--- config.mk ---
export PLATFORM = asap7
export DESIGN_NAME = rst_sequencer
export DESIGN_NICKNAME = d
export VERILOG_FILES = /design/src/rtl/rst_sequencer.sv
export SDC_FILE = /design/constraint.sdc
export NUM_CORES = 1
export LEC_CHECK = 0
export ABC_AREA = 1
export ABC_CLOCK_PERIOD_IN_PS = 820
export BUFFER_PORTS_ARGS = -buffer_cell BUFx3_ASAP7_75t_R
export CORE_MARGIN = 1.2
export CORE_UTILIZATION = 52
export CORNER = TC
export DETAILED_ROUTE_END_ITERATION = 16
export MAX_ROUTING_LAYER = M5
export PLACE_DENSITY = 0.71
export SLEW_MARGIN = 20
export SYNTH_ARGS = -nofsm -noshare
export SYNTH_HDL_FRONTEND = slang
export SYNTH_SLANG_ARGS = --single-unit
--- constraint.sdc ---
# times in ps, capacitances in fF
create_clock -name clk -period 820 [get_ports clk]
set_input_delay 246 -clock clk [delete_from_list [all_inputs] [get_ports clk]]
set_output_delay 246 -clock clk [all_outputs]
set_load 5 [all_outputs]
--- src/rtl/rst_sequencer.sv ---
// +----------------------------------------------------------------------------+
// | rst_sequencer: orders core/peripheral reset release after a stable PLL lock |
// | Optional: RST_SEQ_LOCK_MONITOR_EN restarts the sequence on lock loss.       |
// | Revision: 1.0                                                               |
// +----------------------------------------------------------------------------+
`default_nettype none

module rst_sequencer #(
  parameter int unsigned LOCK_STABLE_CYC = 1024,
  parameter int unsigned CORE_DELAY      = 256,
  parameter int unsigned PERIPH_DELAY    = 256,
  parameter int unsigned TIMEOUT_CYC     = 1048576
) (
  input  logic       clk,
  input  logic       reset,
  input  logic       pll_locked,
  input  logic       sw_rst,
  output logic       rst_core,
  output logic       rst_periph,
  output logic       rst_done,
  output logic       lock_timeout,
  output logic [2:0] state_dbg
);

  localparam int unsigned CNT_W   = 24;
  localparam int unsigned CNT_MAX = (1 << CNT_W) - 1;

  localparam logic [CNT_W-1:0] LOCK_LAST   = CNT_W'(LOCK_STABLE_CYC - 1);
  localparam logic [CNT_W-1:0] CORE_LAST   = CNT_W'(CORE_DELAY - 1);
  localparam logic [CNT_W-1:0] PERIPH_LAST = CNT_W'(PERIPH_DELAY - 1);
  localparam logic [CNT_W-1:0] TIMEOUT_LIM = CNT_W'(TIMEOUT_CYC);

`ifdef RST_SEQ_LOCK_MONITOR_EN
  localparam logic LOCK_MON = 1'b1;
`else
  localparam logic LOCK_MON = 1'b0;
`endif

  if (LOCK_STABLE_CYC < 2 || LOCK_STABLE_CYC > CNT_MAX ||
      CORE_DELAY      < 2 || CORE_DELAY      > CNT_MAX ||
      PERIPH_DELAY    < 2 || PERIPH_DELAY    > CNT_MAX ||
      TIMEOUT_CYC     < 2 || TIMEOUT_CYC     > CNT_MAX) begin : g_param_check
    $error("rst_sequencer: timing parameter outside 2..2^24-1");
  end

  typedef enum logic [2:0] {
    S_HOLD       = 3'd0,
    S_WAIT_LOCK  = 3'd1,
    S_CORE_RUN   = 3'd2,
    S_PERIPH_RUN = 3'd3,
    S_DONE       = 3'd4
  } state_t;

  state_t           state, state_nxt;
  logic [CNT_W-1:0] cnt, cnt_nxt;
  logic [CNT_W-1:0] tcnt, tcnt_nxt, tcnt_inc;
  logic             timeout_nxt;
  logic             lock_meta, lock_s;

  // Synchroniser intentionally unreset so lock state survives a reset pulse.
  always_ff @(posedge clk) begin
    lock_meta <= pll_locked;
    lock_s    <= lock_meta;
  end

  assign tcnt_inc = (tcnt == TIMEOUT_LIM) ? tcnt : tcnt + 1'b1;

  always_comb begin
    state_nxt   = state;
    cnt_nxt     = cnt;
    tcnt_nxt    = tcnt;
    timeout_nxt = lock_timeout;
    case (state)
      S_HOLD: begin
        cnt_nxt   = '0;
        tcnt_nxt  = '0;
        state_nxt = S_WAIT_LOCK;
      end
      S_WAIT_LOCK: begin
        tcnt_nxt = tcnt_inc;
        if (tcnt_inc == TIMEOUT_LIM) timeout_nxt = 1'b1;
        if (!lock_s) begin
          cnt_nxt = '0;
        end else if (cnt == LOCK_LAST) begin
          cnt_nxt   = '0;
          state_nxt = S_CORE_RUN;
        end else begin
          cnt_nxt = cnt + 1'b1;
        end
      end
      S_CORE_RUN: begin
        if (LOCK_MON && !lock_s) begin
          cnt_nxt   = '0;
          state_nxt = S_HOLD;
        end else if (cnt == CORE_LAST) begin
          cnt_nxt   = '0;
          state_nxt = S_PERIPH_RUN;
        end else begin
          cnt_nxt = cnt + 1'b1;
        end
      end
      S_PERIPH_RUN: begin
        if (LOCK_MON && !lock_s) begin
          cnt_nxt   = '0;
          state_nxt = S_HOLD;
        end else if (cnt == PERIPH_LAST) begin
          cnt_nxt   = '0;
          state_nxt = S_DONE;
        end else begin
          cnt_nxt = cnt + 1'b1;
        end
      end
      S_DONE: begin
        if (LOCK_MON && !lock_s) begin
          cnt_nxt   = '0;
          state_nxt = S_HOLD;
        end
      end
      default: begin
        cnt_nxt   = '0;
        tcnt_nxt  = '0;
        state_nxt = S_HOLD;
      end
    endcase
    // Software restart overrides everything but keeps the sticky timeout flag.
    if (sw_rst) begin
      state_nxt   = S_HOLD;
      cnt_nxt     = '0;
      tcnt_nxt    = '0;
      timeout_nxt = lock_timeout;
    end
  end

  always_ff @(posedge clk) begin
    if (reset) begin
      state        <= S_HOLD;
      cnt          <= '0;
      tcnt         <= '0;
      lock_timeout <= 1'b0;
      rst_core     <= 1'b1;
      rst_periph   <= 1'b1;
      rst_done     <= 1'b0;
    end else begin
      state        <= state_nxt;
      cnt          <= cnt_nxt;
      tcnt         <= tcnt_nxt;
      lock_timeout <= timeout_nxt;
      rst_core     <= (state_nxt == S_HOLD) || (state_nxt == S_WAIT_LOCK);
      rst_periph   <= (state_nxt == S_HOLD) || (state_nxt == S_WAIT_LOCK) ||
                      (state_nxt == S_CORE_RUN);
      rst_done     <= (state_nxt == S_DONE);
    end
  end

  assign state_dbg = state;

endmodule

`default_nettype wire

# Yosys cells after proc, flatten, opt, wreduce, memory -nomap -nowiden
# Cells that the tools add are included.
[op_classes]
add_sub_neg = 2
eq_ne = 11
muxes = 12
bitwise = 1
reduce_logical = 8
[op_table]
columns = ["cell", "n"]
rows = [
  ["24-bit 2-to-1 mux", 4],
  ["24-bit case mux with 3 select lines", 1],
  ["24-bit by 1-bit adder with 24-bit output, second input constant", 2],
  ["24-bit by 21-bit equality test with 1-bit output, second input constant", 2],
  ["24-bit case mux with 2 select lines", 1],
  ["24-bit by 10-bit equality test with 1-bit output, second input constant", 1],
  ["24-bit by 8-bit equality test with 1-bit output, second input constant", 1],
  ["3-bit 2-to-1 mux", 5],
  ["3-bit case mux with 5 select lines", 1],
  ["3-bit by 2-bit equality test with 1-bit output, second input constant", 3],
  ["3-bit by 1-bit equality test with 1-bit output, second input constant", 2],
  ["3-bit equality test, second input constant", 2],
  ["3-bit logical NOT", 2],
  ["2-bit OR reduction", 2],
  ["3-bit AND reduction", 1],
  ["3-bit OR reduction", 1],
  ["1-bit logical OR", 2],
  ["1-bit inverter", 1],
]
[word_totals]
reg_bits = 57
input_bits = 4
output_inout_bits = 7
wordCells = 43

# Logic depth before layout (Yosys ltp)
# Gate-level depths: netlist of the first run.
[depth]
word_depth = 8
depth_mapped = 11
ltp_nobuf = 11

# Worst setup path after synthesis of the first run
# Ideal clock, no wire load.
[synth_timing]
path_kind = "input -> register"
startpoint = "input port sw_rst"
endpoint = "register cnt[16]"
setup_ps = 20.3
arrival_ps = 402.4
required_time_ps = 799.7
path_slack_ps = 397.3
stages = 6
path_buffers = 1
path_cell_list = "NOR2x1 > INVx1 > AOI21x1 > BUFx3 > OAI21x1 > NOR2x2"
[synth_between]
elab_chain_cells = 1
[synth_lines]
columns = ["item", "line_no", "rtl"]
rows = [
  ["start: declaration", "17", "input logic sw_rst,"],
  ["2-bit OR reduction (no line)", "--", ""],
  ["end signal: assignment", "145", "cnt <= cnt_nxt;"],
  ["end: declaration", "55", "logic [CNT_W-1:0] cnt, cnt_nxt;"],
]
# Every way passes these cells.
# A chain may end at the register's enable or synchronous reset.

# Worst setup path after layout of the first run
[layout_timing]
startpoint = "input port sw_rst"
endpoint = "register cnt[21]"
# Same word-level chain as after synthesis.

==> results of run 1 <==
power by group through the flow:
stage | Sequential [W] | Clock (W) | Combinational, W
after detailed placement | 0.0000843 | 0 | 0.00000376
after CTS | 0.0000805 | 0.0000480 | 0.00000377
after global routing | 0.0000806 | 0.0000505 | 0.00000395
after floorplan | 0.0000841 | 0 | 0.00000327
final | 0.0000805 | 0.0000477 | 0.00000372
after global placement | 0.0000843 | 0 | 0.00000371
layer usage:
metal | vias up | track usage [%] | wire [um]
M4 | 12 | 1.384 | 36
M5 | 0 | 1.152 | 12
M7 | - | - | 0
M3 | 90 | 14.98 | 416
M1 | 1378 | - | -
M6 | 0 | - | 0
M2 | 1748 | 14.24 | 310
sequential cells by signal, indices dropped and copies added, names as in the netlist:
signal / count
cnt: 24
tcnt: 24
state_dbg: 2
lock_meta: 1
lock_s: 1
lock_timeout: 1
rst_core: 1
rst_done: 1
rst_periph: 1
worst min path at each step:
| stage | start | to | slack, ps | cells past startpoint |
|---|---|---|---|---|
| after floorplan | lock_meta$_DFF_P_ | lock_s$_DFF_P_ | 42 | 1 |
| after global placement | lock_meta$_DFF_P_ | lock_s$_DFF_P_ | 42 | 1 |
| after detailed placement | lock_meta$_DFF_P_ | lock_s$_DFF_P_ | 43 | 1 |
| after CTS | lock_meta$_DFF_P_ | lock_s$_DFF_P_ | 42 | 1 |
| after global routing | lock_meta$_DFF_P_ | lock_s$_DFF_P_ | 43 | 1 |
| final | lock_meta$_DFF_P_ | lock_s$_DFF_P_ | 41 | 1 |
per-stage QoR:
stage               std cells  total power [W]  setup WS (ps)  hold slack (ps)  utilization [%]
CTS                       505        0.0001323          331.0            41.65            58.06
finish                    505        0.0001320          331.3            41.19            58.06
floorplan                 426       0.00008733          397.3            42.40                -
detailed placement        497       0.00008805          263.1            43.03            57.00
global route              505        0.0001351          314.6            42.83            58.06
global placement          497       0.00008799          269.4            42.47            57.00
cell type report:
cell class	instances	area, um2
Clock buffer	7	0.8748
Clock inverter	1	0.1021
Fill cell	532	38.74
Inverter	66	2.974
Multi-Input combinational cell	294	30.34
Sequential cell	56	16.33
Tap cell	70	2.041
Timing Repair Buffer	11	0.9623
placed cells by master, fill, tap and decap left out, types with 2 or more instances in the layout:
cell,netlist,routed
INVx1,63,63
OAI21x1,18,18
BUFx2,8,6
NAND3x1,8,8
AND4x1,4,4
OR4x1,5,5
OR2x2,3,3
AND2x2,35,35
DFFHQNx1,56,56
OR3x1,5,5
AO32x1,15,15
NOR2x1,47,47
AOI21x1,13,13
NOR2x2,8,8
NAND2x1,59,59
AND3x1,30,30
OR3x2,2,2
INVx2,2,2
NOR3x1,3,3
XOR2x2,15,15
AO21x1,9,9
BUFx3,1,11
NAND2x2,3,3
INVx5,1,2
OA21x2,6,6
logic make-up after synthesis:
logic type	count (synthesis)	synth area share, %
simple gates	216	41.40
buf+inv	76	7.512
compound gates	62	13.64
flops	56	32.36
xor+xnor	16	5.085
==> flow_summary.toml, run 1 <==
[sta]
drv_slew = 0
hold_viol_final = 0
fin_tns_setup_ps = 0
period_share_pct = 59.60
setup_viol = 0
period_minus_slack_ps = 488.7
fin_skew_ps = 6.292
max_freq_ghz = 2.046
grt_setup_unrepaired = "false"
slew_headroom_pct = 38.09
worst_pin_slew_ps = 198.1

[power]
pwr-share-clk_pct = 36.2
p_seq_share_pct = 61.0
ir_worst_vdd_uv = 829.8
switchingPower_w = 0.00003028
pwr-share-comb_pct = 2.8
powerDensity_nw_per_um2 = 2461
switching_share_pct = 22.94
intPower_w = 0.0001017
leakage_nw = 50.59

[synthesis]
synth-main-ff-cell = "DFFHQNx1"
syn_area_um2 = 50.46
async_reset_ff_share_pct = 0
synth_area_leaders = "DFFHQNx1 (32%), NAND2x1 (10%), NOR2x1 (8.1%), AND2x2 (6.1%), INVx1 (5.5%)"
yosysTopAreaCellShare_pct = 32.36
synth_cells = 426
synth_commonest_cells = "INVx1 (63), NAND2x1 (59), DFFHQNx1 (56)"
synth_nets = 430
yosysMostFrequentCell = "INVx1"
synth_top_area_cell = "DFFHQNx1"
synthDistinctLibCells = 32
yosys_warnings = 1
synth-seq-cells = 56
synth.avg_cell_area_um2 = 0.1185
seq_area_frac_synth_pct = 32.36

[placement]
post-dp-hpwl_um = 569.7
place_area_um2 = 52.65
gp_congestion = 0.6116
numPortBuffers = 10

[critical_path]
path_buf_inv = 4
critical_path_class = "input pin to flip-flop"
arrival_ps = 535
endpoint = "cnt[21]$_SDFFE_PP0N_"
critPathRequiredTime_ps = 867
r2r.worst_path.cells = 7
r2r_end = "cnt[21]$_SDFFE_PP0N_"
endpoint_kind = "flip-flop"
critPathLaunch = "sw_rst"
startpoint_type = "input pin"
slowest_stage = "AOI21x1"
crit_chain = "BUFx3 > NOR2x1 > BUFx3 > INVx1 > AOI21x1 > INVx1 > NOR2x1"
timing.rr.start = "state_dbg[0]$_SDFF_PP0_"
critPathTopFamily = "buffers and inverters"
reg2reg_slack_ps = 426
slowest_delay_ps = 111
path_depth = 7
crit_fanout = 23

[layout]
drive_gt1_share_pct = 22.99
design_area_um2 = 53.63
final_nets = 438
area_growth_pct = 6.271
antenna_cells = 0

[clocking]
htree_levels = 2
cts_buffer_depth = 2
cts_num_sinks = 56
cts_made_buffers = 5
cts_resized = 0
post-cts-setup-buffer-count = 0
ctsHoldBuffers = 0
clk_latency_ps = 62
clkTransAtPathRegs_ps = 52
cts-root-buf = "BUFx2"
cts_tree = "done"

[global_routing]
grt_usage_pct = 8.633
grt_overflow = 0
grt_pass1_vias = 3206
grt_max_degree = 25
grt_first_pass_wirelength_mm = 1.356

[floorplan]
start_util_pct = 54.63
die_h_um = 12.25
die_w_um = 12.25
core_um2 = 92.36
die-area_um2 = 150.1
ios = 11
rows = 35

[hold_path]
hp-class = "flip-flop to flip-flop"

[route]
routedWlPerCell_um = 1.537
vias_per_cell = 6.392
drt_wl_total_um = 776
vias = 3228
first_pass_iters = 2
drc = 0
drt_iter0_drc = 64
ant_nets = 0

[job]
cap_violations = 0

[outcome]
status = "complete, no violations"
Power figures use the tool's default switching activity.
==> run 2: changes to the inputs <==
--- a/config.mk
+++ b/config.mk
@@ -6,14 +6,14 @@
 export NUM_CORES = 1
 export LEC_CHECK = 0
 export ABC_AREA = 1
-export ABC_CLOCK_PERIOD_IN_PS = 820
+export ABC_CLOCK_PERIOD_IN_PS = 405
 export BUFFER_PORTS_ARGS = -buffer_cell BUFx3_ASAP7_75t_R
 export CORE_MARGIN = 1.2
 export CORE_UTILIZATION = 52
 export CORNER = TC
 export DETAILED_ROUTE_END_ITERATION = 16
 export MAX_ROUTING_LAYER = M5
-export PLACE_DENSITY = 0.71
+export PLACE_DENSITY = 0.73
 export SLEW_MARGIN = 20
 export SYNTH_ARGS = -nofsm -noshare
 export SYNTH_HDL_FRONTEND = slang
==> constraint.sdc (replaced) <==
# times in ps, capacitances in fF
create_clock -name clk -period 405 [get_ports clk]
set_input_delay 121.5 -clock clk [delete_from_list [all_inputs] [get_ports clk]]
set_output_delay 121.5 -clock clk [all_outputs]
set_load 5 [all_outputs]
==> run 2 against run 1 <==
Power up 110%. Critical path depth fell by 4. Hold slack improved by 0.068 ps. Cell area rose by 1.1%. Sequential power rose by 100%. Register-to-register slack lost 350 ps. Die area stayed put. Final cell count grew 0.79%. Worst setup slack got worse by 290 ps. Clock-buffer cell count shrank 1. Critical endpoint is now state_dbg[0]. Highest routed layer unchanged.
==> flow_summary.toml, run 2 (same netlist as run 1, synthesis figures left out) <==
[job]
cap_violations = 0

[clocking]
cts_tree = "done"
cts_resized = 0
htree_levels = 2
post-cts-setup-buffer-count = 0
clkTransAtPathRegs_ps = 58
ctsHoldBuffers = 0
clk_latency_ps = 65
cts_num_sinks = 56
cts_made_buffers = 5
cts-root-buf = "BUFx2"
cts_buffer_depth = 2

[sta]
period_minus_slack_ps = 364.5
max_freq_ghz = 2.744
fin_tns_setup_ps = 0
hold_viol_final = 0
fin_skew_ps = 8.279
grt_setup_unrepaired = "false"
slew_headroom_pct = 73.51
drv_slew = 0
worst_pin_slew_ps = 84.78
setup_viol = 0
period_share_pct = 89.99

[floorplan]
rows = 35
start_util_pct = 54.63
die_w_um = 12.25
ios = 11
core_um2 = 92.36
die-area_um2 = 150.1
die_h_um = 12.25

[global_routing]
grt_usage_pct = 8.742
grt_max_degree = 25
grt_pass1_vias = 3115
grt_first_pass_wirelength_mm = 1.354
grt_overflow = 0

[power]
ir_worst_vdd_uv = 1546
leakage_nw = 51.33
powerDensity_nw_per_um2 = 5026
power_w = 0.0002726

[route]
vias = 3189
vias_per_cell = 6.265
ant_nets = 0
drt_wl_total_um = 793
routedWlPerCell_um = 1.558
first_pass_iters = 3
drc = 0
drt_iter0_drc = 45

[placement]
numPortBuffers = 10
place_area_um2 = 53.00
gp_congestion = 0.6047
post-dp-hpwl_um = 598.9

[layout]
layout_common_cells = "INVx1 (63), NAND2x1 (59), DFFHQNx1 (56)"
mostFrequentLayoutCell = "INVx1"
antenna_cells = 0
post-route-util_pct = 58.72
design_area_um2 = 54.24
drive_gt1_share_pct = 23.69
final_nets = 442
area_growth_pct = 7.484
n_fill_cell = 503

[critical_path]
crit_fanout = 17
endpoint_kind = "output port"
crit_chain = "INVx5 > BUFx3 > BUFx3"
slowest_stage = "DFFHQNx1"
critical_path_class = "flip-flop to output port"
startpoint_type = "flip-flop"
slowest_delay_ps = 94
critPathRequiredTime_ps = 284
cp_common_cell = "BUFx3"
arrival_ps = 243

[outcome]
status = "complete, no violations"

[hold_path]
hp-class = "flip-flop to flip-flop"
[run 2: changes by cell type in the layout (fill, tap and decap cells not counted)]
cell	previous run	this run
BUFx2	6	5
INVx6	0	1
INVx5	2	1
CKINVDCx5p33	0	1
BUFx3	11	15
[run 2: final cells by class]
class	count	area (um2)	area share (%)
flip-flops and latches	56	16.33	30.11
clock buffers	6	0.8019	1.478
clock inverters	2	0.4374	0.8065
inverters	66	2.974	5.484
repair buffers	15	1.312	2.419
multi-input cells	294	30.34	55.94
well taps	70	2.041	3.763
[run 2: path summary, 6_finish.rpt]
check,cells past startpoint,end,from,slack [ps]
min reg2reg,1,lock_s$_DFF_P_,lock_meta$_DFF_P_,41
max reg2reg,9,cnt[18]$_SDFFE_PP0N_,state_dbg[0]$_SDFF_PP0_,76
min,1,lock_s$_DFF_P_,lock_meta$_DFF_P_,41
max,3,state_dbg[0],state_dbg[0]$_SDFF_PP0_,41
[run 2: routing by layer]
layer	wire [um]	GRT usage, %	up-vias
M7	0	-	-
M6	0	-	0
M5	9	1.152	0
M4	52	1.570	13
M3	385	13.52	94
M2	345	16.24	1696
M1	-	-	1386
[run 2: metrics by stage]
step,worst slack [ps],hold slack (ps),std cells
6_report,40.53,41.25,509
5_1_grt,32.04,41.56,509
4_1_cts,41.25,41.62,509
3_5_place_dp,80.31,43.05,501
3_3_place_gp,84.39,42.36,501
2_1_floorplan,94.37,42.40,426
[run 2: critical path, delay by kind of cell, from the launching register on]
family	cells	cell delay, ps
buffers and inverters	3	82
DFF	1	94
[run 2: power by group]
group | switching, W | internal, W | total, W
logic | 0.00000531 | 0.00000271 | 0.00000806
clock network | 0.0000601 | 0.0000412 | 0.000101
registers | 0.000000782 | 0.000162 | 0.000163
total | 0.0000662 | 0.000206 | 0.000273
==> run 3: changes to the inputs <==
--- a/config.mk
+++ b/config.mk
@@ -5,13 +5,14 @@
 export SDC_FILE = /design/constraint.sdc
 export NUM_CORES = 1
 export LEC_CHECK = 0
-export ABC_AREA = 1
 export ABC_CLOCK_PERIOD_IN_PS = 405
 export BUFFER_PORTS_ARGS = -buffer_cell BUFx3_ASAP7_75t_R
 export CORE_MARGIN = 1.2
 export CORE_UTILIZATION = 52
 export CORNER = TC
+export CTS_BUF_LIST = BUFx8_ASAP7_75t_R
 export DETAILED_ROUTE_END_ITERATION = 16
+export GPL_TIMING_DRIVEN = 0
 export MAX_ROUTING_LAYER = M5
 export PLACE_DENSITY = 0.73
 export SLEW_MARGIN = 20
==> run 3 against run 2 <==
First-iteration DRC count did not move. Clock power increased by 5%. Clock skew shrank 4.6 ps. Via count shrank 2.1%. Cell area decreased by 11%. Power up 3.6%. Clock-buffer cell count stayed put. Critical path type is now flip-flop to flip-flop. Critical endpoint is now cnt[22]$_SDFFE_PP0N_. Largest power group unchanged.
==> flow_summary.toml, run 3 <==
[outcome]
status = "complete, no violations"

[floorplan]
core_um2 = 81.79
die_w_um = 11.62
start_util_pct = 54.10
die-area_um2 = 135.1
die_h_um = 11.62
ios = 11
rows = 33

[clocking]
htree_levels = 2
clkTransAtPathRegs_ps = 21
cts_buffer_depth = 2
cts_resized = 0
cts-root-buf = "BUFx8"
cts_num_sinks = 56
clk_latency_ps = 51
cts_tree = "done"
post-cts-setup-buffer-count = 0
cts_made_buffers = 5
ctsHoldBuffers = 0

[layout]
antenna_cells = 0
layout_common_cells = "DFFHQNx1 (56), AND3x1 (32), OR3x1 (24)"
drive_gt1_share_pct = 30.30
mostFrequentLayoutCell = "DFFHQNx1"
final_nets = 366
area_growth_pct = 8.996
final_cell_count_no_fill = 429

[placement]
numPortBuffers = 10
placed_cells = 421
post-dp-hpwl_um = 544.1
gp_congestion = 0.6097

[critical_path]
critPathLaunch = "cnt[4]$_SDFFE_PP0N_"
r2r.worst_path.cells = 6
timing.rr.start = "cnt[4]$_SDFFE_PP0N_"
startpoint_type = "flip-flop"
crit_fanout = 6
critPathRequiredTime_ps = 445
critical_path_class = "flip-flop to flip-flop"
endpoint_kind = "flip-flop"
r2r_end = "cnt[22]$_SDFFE_PP0N_"
reg2reg_slack_ps = 42
arrival_ps = 404
endpoint = "cnt[22]$_SDFFE_PP0N_"

[route]
first_pass_iters = 2
ant_nets = 0
drt_wl_total_um = 775
drc = 0
vias = 3122
drt_iter0_drc = 45
routedWlPerCell_um = 1.807
vias_per_cell = 7.277

[global_routing]
use_m3_pct = 12.97
grt_first_pass_wirelength_mm = 1.269
grt_overflow = 0
grt_util_m2_pct = 18.12
grt_usage_pct = 9.233
grt_pass1_vias = 2807
top_usage_layer = "M2"
grt_max_degree = 17
grt_util_m4_pct = 1.677

[power]
pwr-share-clk_pct = 37.4
p_seq_share_pct = 58.0
ir_worst_vdd_uv = 1889
switchingPower_w = 0.00006148
powerDensity_nw_per_um2 = 5855
switching_share_pct = 21.77
leakage_nw = 46.95
intPower_w = 0.0002209
pwr-share-comb_pct = 4.6

[synthesis]
synthDistinctLibCells = 33
synth_nets = 349
yosysMostFrequentCell = "DFFHQNx1"
synth_commonest_cells = "DFFHQNx1 (56), AND3x1 (32), OR3x1 (24)"
yosys_warnings = 1
synth-main-ff-cell = "DFFHQNx1"
synth-seq-cells = 56
synth.avg_cell_area_um2 = 0.1283
synth_area_leaders = "DFFHQNx1 (37%), AND3x1 (6.3%), OAI21x1 (5.8%), OR3x1 (4.7%), NOR2x1 (4.0%)"
seq_area_frac_synth_pct = 36.90
synth_cells = 345
yosysTopAreaCellShare_pct = 36.90
synth_top_area_cell = "DFFHQNx1"
syn_area_um2 = 44.25
async_reset_ff_share_pct = 0

[sta]
period_share_pct = 89.68
fin_tns_setup_ps = 0
timing.hold.ws_ps = 42.60
worst_pin_slew_ps = 80.33
max_freq_ghz = 2.753
period_minus_slack_ps = 363.2
fin_skew_ps = 3.722
drv_slew = 0
hold_viol_final = 0
grt_setup_unrepaired = "false"
setup_viol = 0
slew_headroom_pct = 74.90

[job]
cap_violations = 0

[hold_path]
hp-class = "flip-flop to flip-flop"
[run 3: changes by cell type after synthesis, sizes merged, moves of 12 or more]
cell and delta:
NAND2 -47, INV -46, OR3 +17, AND2 -22
NOR2 -35, AO32 -12, BUF +12
[run 3: layout make-up]
| type | instances | area [um2] |
|---|---|---|
| timing repair buffer | 10 | 0.8748 |
| inverter | 20 | 0.8748 |
| clock buffer | 6 | 1.050 |
| buffer | 22 | 1.618 |
| clock inverter | 2 | 0.1312 |
| tap | 66 | 1.925 |
| multi-input combinational | 247 | 25.43 |
| sequential | 56 | 16.33 |
| fill | 442 | 33.56 |
[run 3: cell families after synthesis]
logic type	share of synthesized area, %
AOI/OAI and AO/OA	18.71
and+or+nand+nor	33.28
xor gates and xnor gates	5.470
buffers and inverters	5.634
DFF	36.90
[run 3: worst min-delay path by stage]
stage                 startpoint             end  slack [ps]  cells after the start
6_report       lock_meta$_DFF_P_  lock_s$_DFF_P_          43                      1
5_1_grt        lock_meta$_DFF_P_  lock_s$_DFF_P_          45                      1
4_1_cts        lock_meta$_DFF_P_  lock_s$_DFF_P_          43                      1
3_5_place_dp   lock_meta$_DFF_P_  lock_s$_DFF_P_          43                      1
3_3_place_gp   lock_meta$_DFF_P_  lock_s$_DFF_P_          43                      1
2_1_floorplan  lock_meta$_DFF_P_  lock_s$_DFF_P_          42                      1
[run 3: power groups by stage]
stage / registers [W] / clock network, W / logic (W)
floorplan: 0.000170 / 0 / 0.0000103
global placement: 0.000170 / 0 / 0.0000130
detailed placement: 0.000170 / 0 / 0.0000131
CTS: 0.000164 / 0.000107 / 0.0000131
global route: 0.000164 / 0.000111 / 0.0000137
finish: 0.000164 / 0.000106 / 0.0000131
[run 3: metal layers]
layer / up-vias / wire length (um) / part of all wire (%)
M2: 1728 / 368 / 47
M3: 122 / 342 / 44
M7: - / 0 / 0
M4: 14 / 48 / 6.2
M5: 0 / 15 / 1.9
M6: 0 / 0 / 0
M1: 1258 / - / -
[run 3: metrics by stage]
step	setup slack, ps	area (um2)	utilization, %	total power, W
2_1_floorplan	59.16	44.25	-	0.0001805
3_3_place_gp	44.31	47.05	57.52	0.0001832
3_5_place_dp	41.54	47.05	57.52	0.0001834
4_1_cts	42.27	48.23	58.97	0.0002838
5_1_grt	34.73	48.23	58.97	0.0002882
6_report	41.79	48.23	58.97	0.0002824
[run 3: critical path: stages, from the launching register on]
cell      delay [ps]
DFFHQNx1          66
OR4x1             59
OR5x1             56
OR4x2             58
OR4x1             54
XOR2x2            40
AND2x2            19
